===== config.mk =====
export PLATFORM = asap7
export DESIGN_NAME = seg_display_scanner
export DESIGN_NICKNAME = d
export VERILOG_FILES = /design/src/rtl/seg_display_scanner.sv
export SDC_FILE = /design/constraint.sdc
export NUM_CORES = 1
export LEC_CHECK = 0
export BUFFER_PORTS_ARGS = -buffer_cell BUFx2_ASAP7_75t_R
export CORE_UTILIZATION = 59
export CORNER = TC
export DETAILED_ROUTE_END_ITERATION = 12
export HOLD_SLACK_MARGIN = 10.0
export PLACE_DENSITY = 0.83
export RECOVER_POWER = 25
export SLEW_MARGIN = 10
export SYNTH_ARGS = -nofsm -noshare
export SYNTH_HDL_FRONTEND = slang
export SYNTH_SLANG_ARGS = --single-unit

===== constraint.sdc =====
# times in ps, capacitances in fF
create_clock -name clk -period 392 [get_ports clk]
set_input_delay 39.2 -clock clk [delete_from_list [all_inputs] [get_ports clk]]
set_output_delay 39.2 -clock clk [all_outputs]
set_load 0.5 [all_outputs]

===== src/rtl/seg_display_scanner.sv =====
// Time-multiplexed scan controller for a bank of common-anode 7-segment digits.
// Each digit slot is followed by an all-off guard interval; new data lands only at frame boundaries.
module seg_display_scanner #(
  parameter int NUM_DIGITS   = 4,
  parameter int REFRESH_DIV  = 50000,
  parameter int GUARD_CYCLES = 8
) (
  input  logic                    clk,
  input  logic                    reset,
  input  logic                    enable,
  input  logic                    load,
  input  logic [4*NUM_DIGITS-1:0] value_in,
  input  logic [NUM_DIGITS-1:0]   blank_in,
  output logic [3:0]              digit_nibble,
  output logic [NUM_DIGITS-1:0]   digit_sel,
  output logic                    frame_done,
  output logic                    pending
);

  // state    | meaning
  // ST_IDLE  | display off, waiting for enable
  // ST_DRIVE | digit idx lit with its shadow nibble for REFRESH_DIV cycles
  // ST_GUARD | all digits off for GUARD_CYCLES cycles before the next digit
  typedef enum logic [1:0] {ST_IDLE, ST_DRIVE, ST_GUARD} state_t;

  localparam int MAXC = (REFRESH_DIV > GUARD_CYCLES) ? REFRESH_DIV : GUARD_CYCLES;
  localparam int CW   = (MAXC > 1) ? $clog2(MAXC) : 1;
  localparam int IW   = $clog2(NUM_DIGITS);
  localparam int GT   = (GUARD_CYCLES > 0) ? GUARD_CYCLES - 1 : 0;
  localparam logic [CW-1:0] DRIVE_LAST = CW'(REFRESH_DIV - 1);
  localparam logic [CW-1:0] GUARD_LAST = CW'(GT);
  localparam logic [IW-1:0] IDX_LAST   = IW'(NUM_DIGITS - 1);

  state_t                  r_state;
  logic [IW-1:0]           r_idx;
  logic [CW-1:0]           r_cnt;
  logic [4*NUM_DIGITS-1:0] r_shadow;
  logic [NUM_DIGITS-1:0]   r_shadow_blank;
  logic [4*NUM_DIGITS-1:0] r_pend_val;
  logic [NUM_DIGITS-1:0]   r_pend_blank;
  logic                    r_pending;
  logic [3:0]              r_nibble;
  logic [NUM_DIGITS-1:0]   r_sel;
  logic                    r_frame_done;

  state_t                  w_state;
  logic [IW-1:0]           w_idx;
  logic [CW-1:0]           w_cnt;
  logic [4*NUM_DIGITS-1:0] w_shadow;
  logic [NUM_DIGITS-1:0]   w_shadow_blank;
  logic [4*NUM_DIGITS-1:0] w_pend_val;
  logic [NUM_DIGITS-1:0]   w_pend_blank;
  logic                    w_pending;
  logic                    w_boundary;
  logic                    w_adv;
  logic                    w_frame_done;
  logic [3:0]              w_nibble;
  logic [NUM_DIGITS-1:0]   w_sel;

  always_comb begin
    w_state        = r_state;
    w_idx          = r_idx;
    w_cnt          = r_cnt;
    w_shadow       = r_shadow;
    w_shadow_blank = r_shadow_blank;
    w_pend_val     = r_pend_val;
    w_pend_blank   = r_pend_blank;
    w_pending      = r_pending;
    w_boundary     = 1'b0;
    w_adv          = 1'b0;
    w_frame_done   = 1'b0;
    w_nibble       = 4'h0;
    w_sel          = '1;

    case (r_state)
      ST_IDLE: begin
        if (enable) begin
          w_state    = ST_DRIVE;
          w_idx      = '0;
          w_cnt      = '0;
          w_boundary = 1'b1;
        end
      end
      ST_DRIVE: begin
        if (!enable) begin
          w_state = ST_IDLE;
          w_idx   = '0;
          w_cnt   = '0;
        end else if (r_cnt == DRIVE_LAST) begin
          w_cnt = '0;
          if (GUARD_CYCLES == 0) w_adv = 1'b1;
          else                   w_state = ST_GUARD;
        end else begin
          w_cnt = r_cnt + CW'(1);
        end
      end
      ST_GUARD: begin
        if (!enable) begin
          w_state = ST_IDLE;
          w_idx   = '0;
          w_cnt   = '0;
        end else if (r_cnt == GUARD_LAST) begin
          w_cnt = '0;
          w_adv = 1'b1;
        end else begin
          w_cnt = r_cnt + CW'(1);
        end
      end
      default: begin
        w_state = ST_IDLE;
        w_idx   = '0;
        w_cnt   = '0;
      end
    endcase

    if (w_adv) begin
      w_state = ST_DRIVE;
      if (r_idx == IDX_LAST) begin
        w_idx        = '0;
        w_frame_done = 1'b1;
        w_boundary   = 1'b1;
      end else begin
        w_idx = r_idx + IW'(1);
      end
    end

    // A load coinciding with a boundary bypasses the pending stage entirely.
    if (load) begin
      if (w_boundary) begin
        w_shadow       = value_in;
        w_shadow_blank = blank_in;
        w_pending      = 1'b0;
      end else begin
        w_pend_val   = value_in;
        w_pend_blank = blank_in;
        w_pending    = 1'b1;
      end
    end else if (w_boundary && r_pending) begin
      w_shadow       = r_pend_val;
      w_shadow_blank = r_pend_blank;
      w_pending      = 1'b0;
    end

    // Outputs are derived from next-state values so they line up with the state register.
    if (w_state == ST_DRIVE) begin
      for (int d = 0; d < NUM_DIGITS; d++) begin
        if (w_idx == IW'(d)) begin
          w_nibble = w_shadow[4*d +: 4];
          w_sel[d] = w_shadow_blank[d];
        end
      end
    end
  end

  always_ff @(posedge clk) begin
    if (reset) begin
      r_state        <= ST_IDLE;
      r_idx          <= '0;
      r_cnt          <= '0;
      r_shadow       <= '0;
      r_shadow_blank <= '1;
      r_pend_val     <= '0;
      r_pend_blank   <= '1;
      r_pending      <= 1'b0;
      r_nibble       <= 4'h0;
      r_sel          <= '1;
      r_frame_done   <= 1'b0;
    end else begin
      r_state        <= w_state;
      r_idx          <= w_idx;
      r_cnt          <= w_cnt;
      r_shadow       <= w_shadow;
      r_shadow_blank <= w_shadow_blank;
      r_pend_val     <= w_pend_val;
      r_pend_blank   <= w_pend_blank;
      r_pending      <= w_pending;
      r_nibble       <= w_nibble;
      r_sel          <= w_sel;
      r_frame_done   <= w_frame_done;
    end
  end

  assign digit_nibble = r_nibble;
  assign digit_sel    = r_sel;
  assign frame_done   = r_frame_done;
  assign pending      = r_pending;

endmodule


# --- Yosys cells after proc, flatten, opt, wreduce, memory -nomap -nowiden ---
# Cells that the tools add are included.
totals:
  ff_bits: 70
  latchBits: 0
  ram_bits: 0
  mem_bits_ro: 0
  in_bits: 24
  output_inout_bits: 10
  elab_cells: 83
  n_memories: 0
classes:
  n_addsub: 2
  n_mul: 0
  n_div: 0
  order_cmp: 0
  n_eq_ne: 10
  shift: 0
  muxes: 38
  bitwise: 7
  n_reduce_logical: 12
ops:
  columns: ["op", "n"]
  rows:
  - ["$mux 16", 8]
  - ["$pmux 16 s3", 1]
  - ["$mux 4", 7]
  - ["$mux 2", 9]
  - ["$add 16x1->16 const B", 1]
  - ["$eq 16x16->1 const B", 1]
  - ["$eq 16x3->1 const B", 1]
  - ["$reduce_or 3->1", 4]
  - ["$mux 1", 11]
  - ["$eq 2x2->1 const B", 4]
  - ["$not 1->1", 7]
  - ["$eq 2x1->1 const B", 3]
  - ["$pmux 2 s3", 1]
  - ["$reduce_or 2->1", 3]
  - ["$logic_not 2->1", 2]
  - ["$pmux 2 s2", 1]
  - ["$add 2x1->2 const B", 1]
  - ["$ne 2x2->1 const B", 1]
  - ["$reduce_and 2->1", 1]
  - ["$reduce_bool 2->1", 1]
  - ["$logic_and 1x1->1", 1]

# --- Longest topological paths before layout ---
# Gate-level depths: netlist of the first run.
depth:
  depth_word: 12
  mapped_depth: 9
  depth_no_buf: 7

# --- Least setup slack after synthesis of the first run ---
# OpenSTA, ideal clock, no wires.
synth_path:
  path_type: "register -> register"
  startpoint: "register r_cnt[1]"
  endpoint: "register r_cnt[14]"
  setup_ps: 17.3
  arrival_time_ps: 338.1
  t_required_ps: 374.7
  slack_ps: 36.5
  stages_incl_launch_ff: 9
  n_path_buf: 1
  period_less_slack_ps: 355.5
  path_cell_list: "DFFHQNx1 OR3x1 AO31x2 OR4x1 OR4x1 BUFx6f OR3x1 XOR2x2 AND2x2"
synth_via:
  elab_chain_cells: 4
  word_cells_on_any_way: 8
  cone_classes: "add/sub (1); eq/ne (2); mux (5)"
synth_rtl:
  columns: ["element", "line", "text"]
  rows:
  - ["from (decl)", "36", "logic [CW-1:0] r_cnt;"]
  - ["from (signal assigned)", "171", "r_cnt <= w_cnt;"]
  - ["$add 16x1->16, or another cell as far along", "94, 106", null]
  - ["$mux 16 (on tied branches)", "102, 89", null]
  - ["$mux 16 (on tied branches)", "98, 85", null]
  - ["$pmux 16 s3 *", "75", "case (r_state)"]
# Every way passes the cells marked *; elsewhere a longest branch is shown, timed or not.
# A chain may end at the register's enable or synchronous reset.

# --- Worst setup path after layout of the first run ---
layout_path:
  startpoint: "register r_cnt[1]"
  endpoint: "register r_cnt[12]"
# The elaborated chain is that of the path after synthesis.

==> results_dict.tcl, run 1 <==
set metrics [dict create \
    status "finished clean" \
    drcViolationCount 0 \
    crit_start "r_cnt[1]" \
    r2r_end "r_cnt[12]" \
    syn2layout_area_growth_pct 12.6 \
    clock_sinks 70 \
    design.portCount 34 \
    synth-simple-area-share 0.266 \
    cts_setup_buffers 0 \
    worst_pin_slew_ps 111 \
    clkTransAtPathRegs_ps 35 \
    synth_nets 374 \
    hold_viol 0 \
    p_sw_uw 111 \
    grt_pass1_wl_um 1360 \
    clkPwrFrac 0.289 \
    yosys_warnings 1 \
    insertion_delay_ps 64 \
    pwr-share-comb 0.143 \
    cp.arrival_ps 413 \
    timing.fmax_mhz 2760 \
    swShare 0.279 \
    p_per_area_mw_per_mm2 7390 \
    drive_gt1_frac 0.416 \
    setup_tns_ps 0 \
    start_util 0.598 \
    overflow 0 \
    cts_htree_levels 3 \
    max-vdd-ir-drop_mv 2.19 \
    crit_family "simple AND/OR/NAND/NOR gates" \
    cp-endpoint "r_cnt[12]" \
    syn_avg_cell_area_um2 0.136 \
    post-route-util 0.673 \
    num_rows 33 \
    viasPerCell 6.89 \
    grtUsageTotal 0.0853 \
    clock-root-buffer "BUFx2" \
    core_area_um2 79.9 \
    clk_path_buf_depth 2 \
    p_int_uw 286 \
    n_fill_cell 420 \
    grt_start_max_net_pins 33 \
    min_path_type "in -> reg" \
    synthXorXnorAreaFrac 0.0168 \
    synthCells 350 \
    stdcell_area_um2 53.8 \
    first_iter_violations 75 \
    netlist.top_cell.by_area "DFFHQNx1" \
    cpPeakStageDelay_ps 71 \
    timing.final.crit_share 0.923 \
    crit_type "reg -> reg" \
    pwr-share-seq 0.568 \
    min_period_ps 362 \
    wirelength_um 817 \
    synth_seq_area_share 0.428 \
    crit_slowest_cell "DFFHQNx1" \
    synth_comb_area_leader "simple AND/OR/NAND/NOR gates" \
    reg2reg_from "r_cnt[1]" \
    register_area_um2 20.4 \
    cts_buffers 9 \
    cp.required_ps 443 \
    gp_congestion 0.549 \
    nets 423 \
    hp-start "blank_in[0]" \
    r2r_cells 8 \
    dieArea_um2 121 \
    r2r_slack_ps 30 \
    synthTopCellsByArea "DFFHQNx1 (43%), NAND2x1 (9.3%), OA21x2 (5.6%), OAI22x1 (5.5%), AND2x2 (4.9%)" \
    syn_area_um2 47.7 \
    synth_fa_ha_area_frac 0 \
    multi_input_area_um2 24.8 \
    vias 3237 \
    portBuffers 33 \
    yosysTopAreaCellShare 0.428 \
    leakage_uw 0.0462 \
    die_w_um 11.0 \
    cap_viol_max_count 0 \
    worstSetupEndpointType "flip-flop" \
    synthDistinctLibCells 31 \
    crit_chain "OR3x1 -> AO31x2 -> OR4x1 -> OR4x1 -> BUFx3 -> OR3x1 -> NAND2x1 -> OA211x2" \
    dpl.hpwl_um 567 \
    synth_compound_area_frac 0.236 \
    die_h_um 11.0 \
    synth_seq_cells 70 \
    fin_skew_ps 7.33 \
    maxSlewHeadroom 0.654 \
    drv_slew 0 \
    firstDrtPassIters 4 \
    setup_viol 0 \
    cp_num_buf_inv 1 \
    rsz0062_at_grt "false" \
    grt_pass1_vias 3069 \
    post_dp_cell_area_um2 51.2 \
    cp_max_fo 7 \
    drtAntennaViolNets 0 \
    tritoncts "built" \
    path_depth 8 \
    antenna_cells 0 \
    post_drt_wl_per_cell_um 1.74 \
    start_kind "flip-flop" \
]
-- power by group through the flow --
| stage | Clock (uW) | Sequential, uW | Combinational, uW |
|---|---|---|---|
| final | 115 | 226 | 56.8 |
| after global placement | 0 | 235 | 53.2 |
| after detailed placement | 0 | 235 | 53.6 |
| after CTS | 116 | 226 | 56.6 |
| after floorplan | 0 | 234 | 44.4 |
| after global routing | 122 | 226 | 59.4 |
-- through the flow --
step | hold WS [ps] | total power (uW) | setup slack, ps | instances
2_1_floorplan | 49.9 | 279 | 36.5 | 350
3_3_place_gp | 62.8 | 288 | 39.4 | 436
3_5_place_dp | 63.4 | 288 | 35.7 | 436
4_1_cts | 12.6 | 398 | 32.8 | 469
5_1_grt | 11.2 | 407 | 20.4 | 470
6_report | 16.1 | 397 | 30.1 | 470
-- cell families after synthesis --
logic type / after synthesis
AND/OR/NAND/NOR: 138
AO/OA/AOI/OAI: 95
flip-flops: 70
XOR/XNOR: 5
buffers and inverters: 42
-- worst min-delay path by stage --
stage,end,slack [ps],cells past startpoint
2_1_floorplan,r_shadow_blank[0],50,1
3_3_place_gp,r_shadow[7],63,2
3_5_place_dp,r_shadow[7],63,2
4_1_cts,r_pend_blank[2],13,3
5_1_grt,r_pend_blank[3],11,3
6_report,r_pend_blank[0],16,3
-- registers in the layout, summed over array words and instances, names as in the netlist --
name	count
frame_done	1
r_shadow	16
r_pend_blank	4
digit_sel	4
r_idx	2
r_pend_val	16
r_cnt	16
r_shadow_blank	4
pending	1
r_state	2
digit_nibble	4
-- cells in the mapped netlist (all sizes together) --
| cell | instances |
|---|---|
| AND2 | 27 |
| AND3 | 14 |
| AND4 | 7 |
| AND5 | 4 |
| AO21 | 8 |
| AO22 | 3 |
| AO31 | 1 |
| AO32 | 3 |
| AOI21 | 5 |
| AOI22 | 2 |
| BUF | 21 |
| DFFHQN | 70 |
| INV | 21 |
| NAND2 | 51 |
| NAND3 | 1 |
| NOR2 | 7 |
| NOR3 | 1 |
| OA21 | 26 |
| OA211 | 19 |
| OA22 | 2 |
| OAI21 | 8 |
| OAI22 | 18 |
| OR2 | 11 |
| OR3 | 10 |
| OR4 | 5 |
| XNOR2 | 1 |
| XOR2 | 4 |
-- tightest hold or removal path, stage by stage --
cell and delay (ps):
BUFx2 16, OR2x2 22, AO21x1 20
-- cell type report --
cell class,count,share of cell area
multi-input cells,238,0.461
flip-flops and latches,70,0.380
repair buffers,59,0.0830
well taps,66,0.0358
inverters,21,0.0171
clock buffers,11,0.0165
clock inverters,5,0.00732
-- cell usage in the layout, fill, tap and decap left out, types with 2 or more instances in the layout --
cell      instances
AOI21x1           5
OA22x2            2
OR4x1             5
INVx1            21
DFFHQNx1         70
OA211x2          19
OR3x1            10
AND3x1           13
INVx3             4
AO32x1            3
OR2x2            11
AND5x1            3
AOI22x1           2
AO22x1            3
OAI22x1          18
BUFx3             6
NAND2x1          51
OA21x2           26
BUFx4f            2
AO21x1            8
OAI21x1           8
NOR2x1            7
AND2x2           27
AND4x1            7
XOR2x2            4
BUFx2            61
-- timing repair --
item / CTS / global route
hold buffers: 17 / 1
gates resized for setup: 0 / 0
endpoints found under the hold margin: 20 / 1
endpoints found under the setup margin: 0 / 0
-- layer usage --
| layer | routed length, um | vias up | GRT usage |
|---|---|---|---|
| M1 | - | 1317 | - |
| M2 | 338 | 1732 | 0.201 |
| M3 | 392 | 160 | 0.162 |
| M4 | 58 | 28 | 0.0241 |
| M5 | 27 | 0 | 0.0306 |
| M6 | 0 | 0 | 0 |
| M7 | 0 | - | 0 |
Power figures use the tool's default switching activity.
==> run 2, diff against run 1 <==
==> constraint.sdc (replaced) <==
# times in ps, capacitances in fF
create_clock -name clk -period 392 [get_ports clk]
set_input_delay 19.6 -clock clk [delete_from_list [all_inputs] [get_ports clk]]
set_output_delay 19.6 -clock clk [all_outputs]
set_load 0.5 [all_outputs]
==> run 2 against run 1 <==
Critical path depth did not move. Wire length increased by 0.61%. Final area is 5.1% higher. Clock power increased by 50%. Critical endpoint is now r_pend_blank[3]. Largest power group unchanged.
==> results_dict.tcl, run 2 (synthesis results as in run 1) <==
set metrics [dict create \
    status "finished clean" \
    grtUsageTotal 0.0870 \
    worst_pin_slew_ps 106 \
    die_w_um 11.0 \
    setup_tns_ps 0 \
    hold_viol 0 \
    overflow 0 \
    grt_pass1_wl_um 1390 \
    reg2reg_from "r_cnt[7]" \
    timing.final.crit_share 0.922 \
    grt_start_max_net_pins 41 \
    drv_slew 0 \
    r2r_end "r_pend_blank[3]" \
    drcViolationCount 0 \
    post_drt_wl_per_cell_um 1.66 \
    cp.arrival_ps 414 \
    post-route-worst-setup-slack_ps 30.4 \
    drive_gt1_frac 0.451 \
    syn2layout_area_growth_pct 18.4 \
    post_dp_cell_area_um2 51.3 \
    grt_pass1_vias 3243 \
    whs_endpoint "r_pend_val[1]" \
    leakage_uw 0.0495 \
    firstDrtPassIters 3 \
    start_util 0.598 \
    fin_skew_ps 7.75 \
    p_per_area_mw_per_mm2 8120 \
    core_area_um2 79.9 \
    cp_max_fo 40 \
    max-vdd-ir-drop_mv 2.29 \
    timing.fmax_mhz 2770 \
    cts_resized 0 \
    largestRegisters "r_cnt (16), r_pend_val (16), r_shadow (16)" \
    dpl.hpwl_um 567 \
    cts_htree_levels 3 \
    wl_m3_um 393 \
    setup_viol 0 \
    dp_slack_ps 38.6 \
    die_h_um 11.0 \
    crit_type "reg -> reg" \
    clk_path_buf_depth 2 \
    cts_buffers 9 \
    min_period_ps 362 \
    tritoncts "built" \
    maxSlewHeadroom 0.667 \
    dieArea_um2 121 \
    rsz0062_at_grt "false" \
    r2r_slack_ps 30 \
    clock-root-buffer "BUFx2" \
    first_iter_violations 82 \
    r2r_cells 8 \
    min_path_type "in -> reg" \
    vias 3383 \
    nets 450 \
    stdcell_area_um2 56.5 \
    wl_m4_um 68 \
    worstSetupEndpointType "flip-flop" \
    viasPerCell 6.82 \
    design.portCount 34 \
    whs_path_depth 4 \
    cp.required_ps 444 \
    wirelength_um 822 \
    antenna_cells 0 \
    drtAntennaViolNets 0 \
    hp-start "value_in[1]" \
    insertion_delay_ps 65 \
    clkTransAtPathRegs_ps 36 \
    start_kind "flip-flop" \
    num_rows 33 \
    portBuffers 33 \
    cap_viol_max_count 0 \
    gp_congestion 0.563 \
    final_common_cell "BUFx2" \
    drt-m2-wl_um 328 \
    final_cell_mix "BUFx2 (91), DFFHQNx1 (70), NAND2x1 (51), AND2x2 (27), OA21x2 (26)" \
    clock_sinks 70 \
]
## run 2: cell types whose count changed in the layout (fill, tap and decap cells not counted), sizes merged
cell / change
BUF: +31
INV: -5
## run 2: worst max-delay path by stage
stage,endpoint,from,depth (start not counted),slack (ps)
final,r_pend_blank[3],r_cnt[7],8,30
after global placement,r_cnt[12],r_cnt[1],8,45
after global routing,r_pend_blank[3],r_cnt[7],8,18
after floorplan,r_cnt[14],r_cnt[1],8,37
after CTS,r_cnt[12],r_cnt[1],8,38
after detailed placement,r_cnt[12],r_cnt[1],8,39
## run 2: final cells by class
class | instances | area [um^2]
Clock buffer | 15 | 2.08
Fill cell | 391 | 23.3
Inverter | 21 | 0.919
Multi-Input combinational cell | 238 | 24.8
Sequential cell | 70 | 20.4
Tap cell | 66 | 1.92
Timing Repair Buffer | 86 | 6.42
## run 2: where the power goes
part | switching [uW] | internal (uW)
clock network | 72.2 | 99.6
logic | 30.0 | 31.4
registers | 5.12 | 220
total | 107 | 351
## run 2: through the flow
stage,util,total power [uW],hold slack (ps),std cells
6_report,0.708,459,16.4,496
5_1_grt,0.708,469,11.7,496
4_1_cts,0.705,459,10.8,492
3_5_place_dp,0.642,289,57.6,437
3_3_place_gp,0.642,288,57.4,437
2_1_floorplan,-,279,30.3,350
## run 2: repair_timing
| item | CTS | global route |
|---|---|---|
| setup buffers | 0 | 0 |
| endpoints found under the hold margin | 33 | 4 |
| hold buffers | 40 | 4 |
## run 2: metal layers
metal / part of all wire / GRT usage / vias to the layer above
M1: - / - / 1370
M2: 0.40 / 0.196 / 1812
M3: 0.48 / 0.169 / 171
M4: 0.083 / 0.0288 / 30
M5: 0.039 / 0.0319 / 0
M6: 0 / 0 / 0
M7: 0 / 0 / -
## run 2: critical path, cell delays in order, from the launching register on
cell,delay (ps)
DFFHQNx1,73
AND4x1,42
AND5x2,56
AOI22x1,24
BUFx2,38
NAND2x1,18
BUFx6f,41
OR2x2,32
AO21x1,18
==> run 3, diff against run 2 <==
- PLACE_DENSITY: 0.83 -> 0.81
==> run 3 against run 2 <==
Sequential share of layout area is 0.065 points higher. Global-route usage is 0.18 points higher. Clock-buffer cell count is 2 lower. Clock power is 11% lower. Non-clock buffer count is 2 higher. Highest routed layer unchanged. Sequential power hardly changed. Largest cell class unchanged. Fmax is 0.48% higher.
==> results_dict.tcl, run 3 (synthesis results as in run 1) <==
set metrics [dict create \
    gp_congestion 0.545 \
    die_h_um 11.0 \
    instances_no_fill 499 \
    crit_type "reg -> reg" \
    path_depth 8 \
    post_drt_wl_per_cell_um 1.71 \
    crit_slowest_cell "DFFHQNx1" \
    clock-root-buffer "BUFx2" \
    timing.final.crit_share 0.918 \
    cp_max_fo 7 \
    post-route-worst-setup-slack_ps 32.1 \
    maxSlewHeadroom 0.679 \
    dpl.hpwl_um 560 \
    r2r_cells 8 \
    min_period_ps 360 \
    min_path_type "in -> reg" \
    drtAntennaViolNets 0 \
    cts_resized 0 \
    firstDrtPassIters 3 \
    cts_htree_levels 3 \
    rsz0062_at_grt "false" \
    cap_viol_max_count 0 \
    hp-start "enable" \
    fin_skew_ps 6.47 \
    cts_hold_buf 45 \
    clk_path_buf_depth 2 \
    grt_pass1_vias 3262 \
    dp_slack_ps 37.8 \
    vias 3439 \
    syn2layout_area_growth_pct 18.2 \
    start_util 0.598 \
    whs_path_depth 4 \
    start_kind "flip-flop" \
    hold_viol 0 \
    crit_family "simple AND/OR/NAND/NOR gates" \
    design.portCount 34 \
    core_area_um2 79.9 \
    cts_buffers 9 \
    grt_start_max_net_pins 41 \
    final_cell_mix "BUFx2 (91), DFFHQNx1 (70), NAND2x1 (51), AND2x2 (27), OA21x2 (26)" \
    final_common_cell "BUFx2" \
    cpPeakStageDelay_ps 72 \
    portBuffers 33 \
    power_uw 441 \
    post_dp_cell_area_um2 51.2 \
    insertion_delay_ps 65 \
    antenna_cells 0 \
    die_w_um 11.0 \
    num_rows 33 \
    clkTransAtPathRegs_ps 37 \
    stdcell_area_um2 56.4 \
    cts_setup_buffers 0 \
    timing.fmax_mhz 2780 \
    cp.required_ps 444 \
    leakage_uw 0.0492 \
    clock_sinks 70 \
    worst_pin_slew_ps 103 \
    first_iter_violations 135 \
    tritoncts "built" \
    nets 452 \
    whs_endpoint "r_state[1]" \
    reg2reg_from "r_cnt[1]" \
    worstSetupEndpointType "flip-flop" \
    setup_viol 0 \
    drv_slew 0 \
    drcViolationCount 0 \
    overflow 0 \
    grt_pass1_wl_um 1420 \
    cp_num_buf_inv 1 \
    dieArea_um2 121 \
    wirelength_um 851 \
    cp.arrival_ps 412 \
    status "finished clean" \
    grtUsageTotal 0.0889 \
    placedCellCount 436 \
    r2r_slack_ps 32 \
    viasPerCell 6.89 \
    setup_tns_ps 0 \
    r2r_end "r_cnt[12]" \
    crit_chain "OR3x1 -> AO31x2 -> OR4x1 -> OR4x1 -> BUFx3 -> OR3x1 -> NAND2x1 -> OA211x2" \
    p_per_area_mw_per_mm2 7810 \
    drive_gt1_frac 0.455 \
    max-vdd-ir-drop_mv 2.76 \
    largestRegisters "r_cnt (16), r_pend_val (16), r_shadow (16)" \
]
run 3: cell count changes in the layout (fill, tap and decap cells not counted), sizes merged:
cell  previous run  this run
INV             21        24
run 3: final cells by class:
cell class | count | area (um^2)
tap | 66 | 1.92
clock inverter | 3 | 0.248
inverter | 21 | 0.919
fill | 412 | 23.4
timing repair buffer | 88 | 6.58
multi-input combinational | 238 | 24.8
sequential | 70 | 20.4
clock buffer | 13 | 1.57
run 3: stage by stage:
stage | hold WS (ps) | util
2_1_floorplan | 30.3 | -
3_5_place_dp | 57.7 | 0.641
6_report | 16.1 | 0.706
3_3_place_gp | 57.4 | 0.641
4_1_cts | 11.4 | 0.705
5_1_grt | 12.6 | 0.706
run 3: worst min-delay path: cells and delay by family:
family,cells,cell delay (ps)
compound gates,1,16
simple gates,1,24
buf+inv,2,38
run 3: power breakdown:
| group | internal (uW) | switching [uW] |
|---|---|---|
| clock | 75.6 | 77.6 |
| combinational | 31.8 | 29.7 |
| sequential | 220 | 5.54 |
| total | 328 | 113 |
run 3: worst max path at each step:
stage / from / to / slack, ps
floorplan: r_cnt[1] / r_cnt[14] / 37
finish: r_cnt[1] / r_cnt[12] / 32
global route: r_cnt[1] / r_cnt[12] / 26
CTS: r_cnt[1] / r_cnt[12] / 35
global placement: r_cnt[1] / r_cnt[12] / 44
detailed placement: r_cnt[1] / r_cnt[12] / 38
run 3: layer usage:
metal / vias up / routed length [um] / track usage
M1: 1375 / - / -
M2: 1879 / 350 / 0.205
M3: 157 / 411 / 0.176
M4: 28 / 63 / 0.0264
M5: 0 / 25 / 0.0261
M6: 0 / 0 / 0
M7: - / 0 / 0
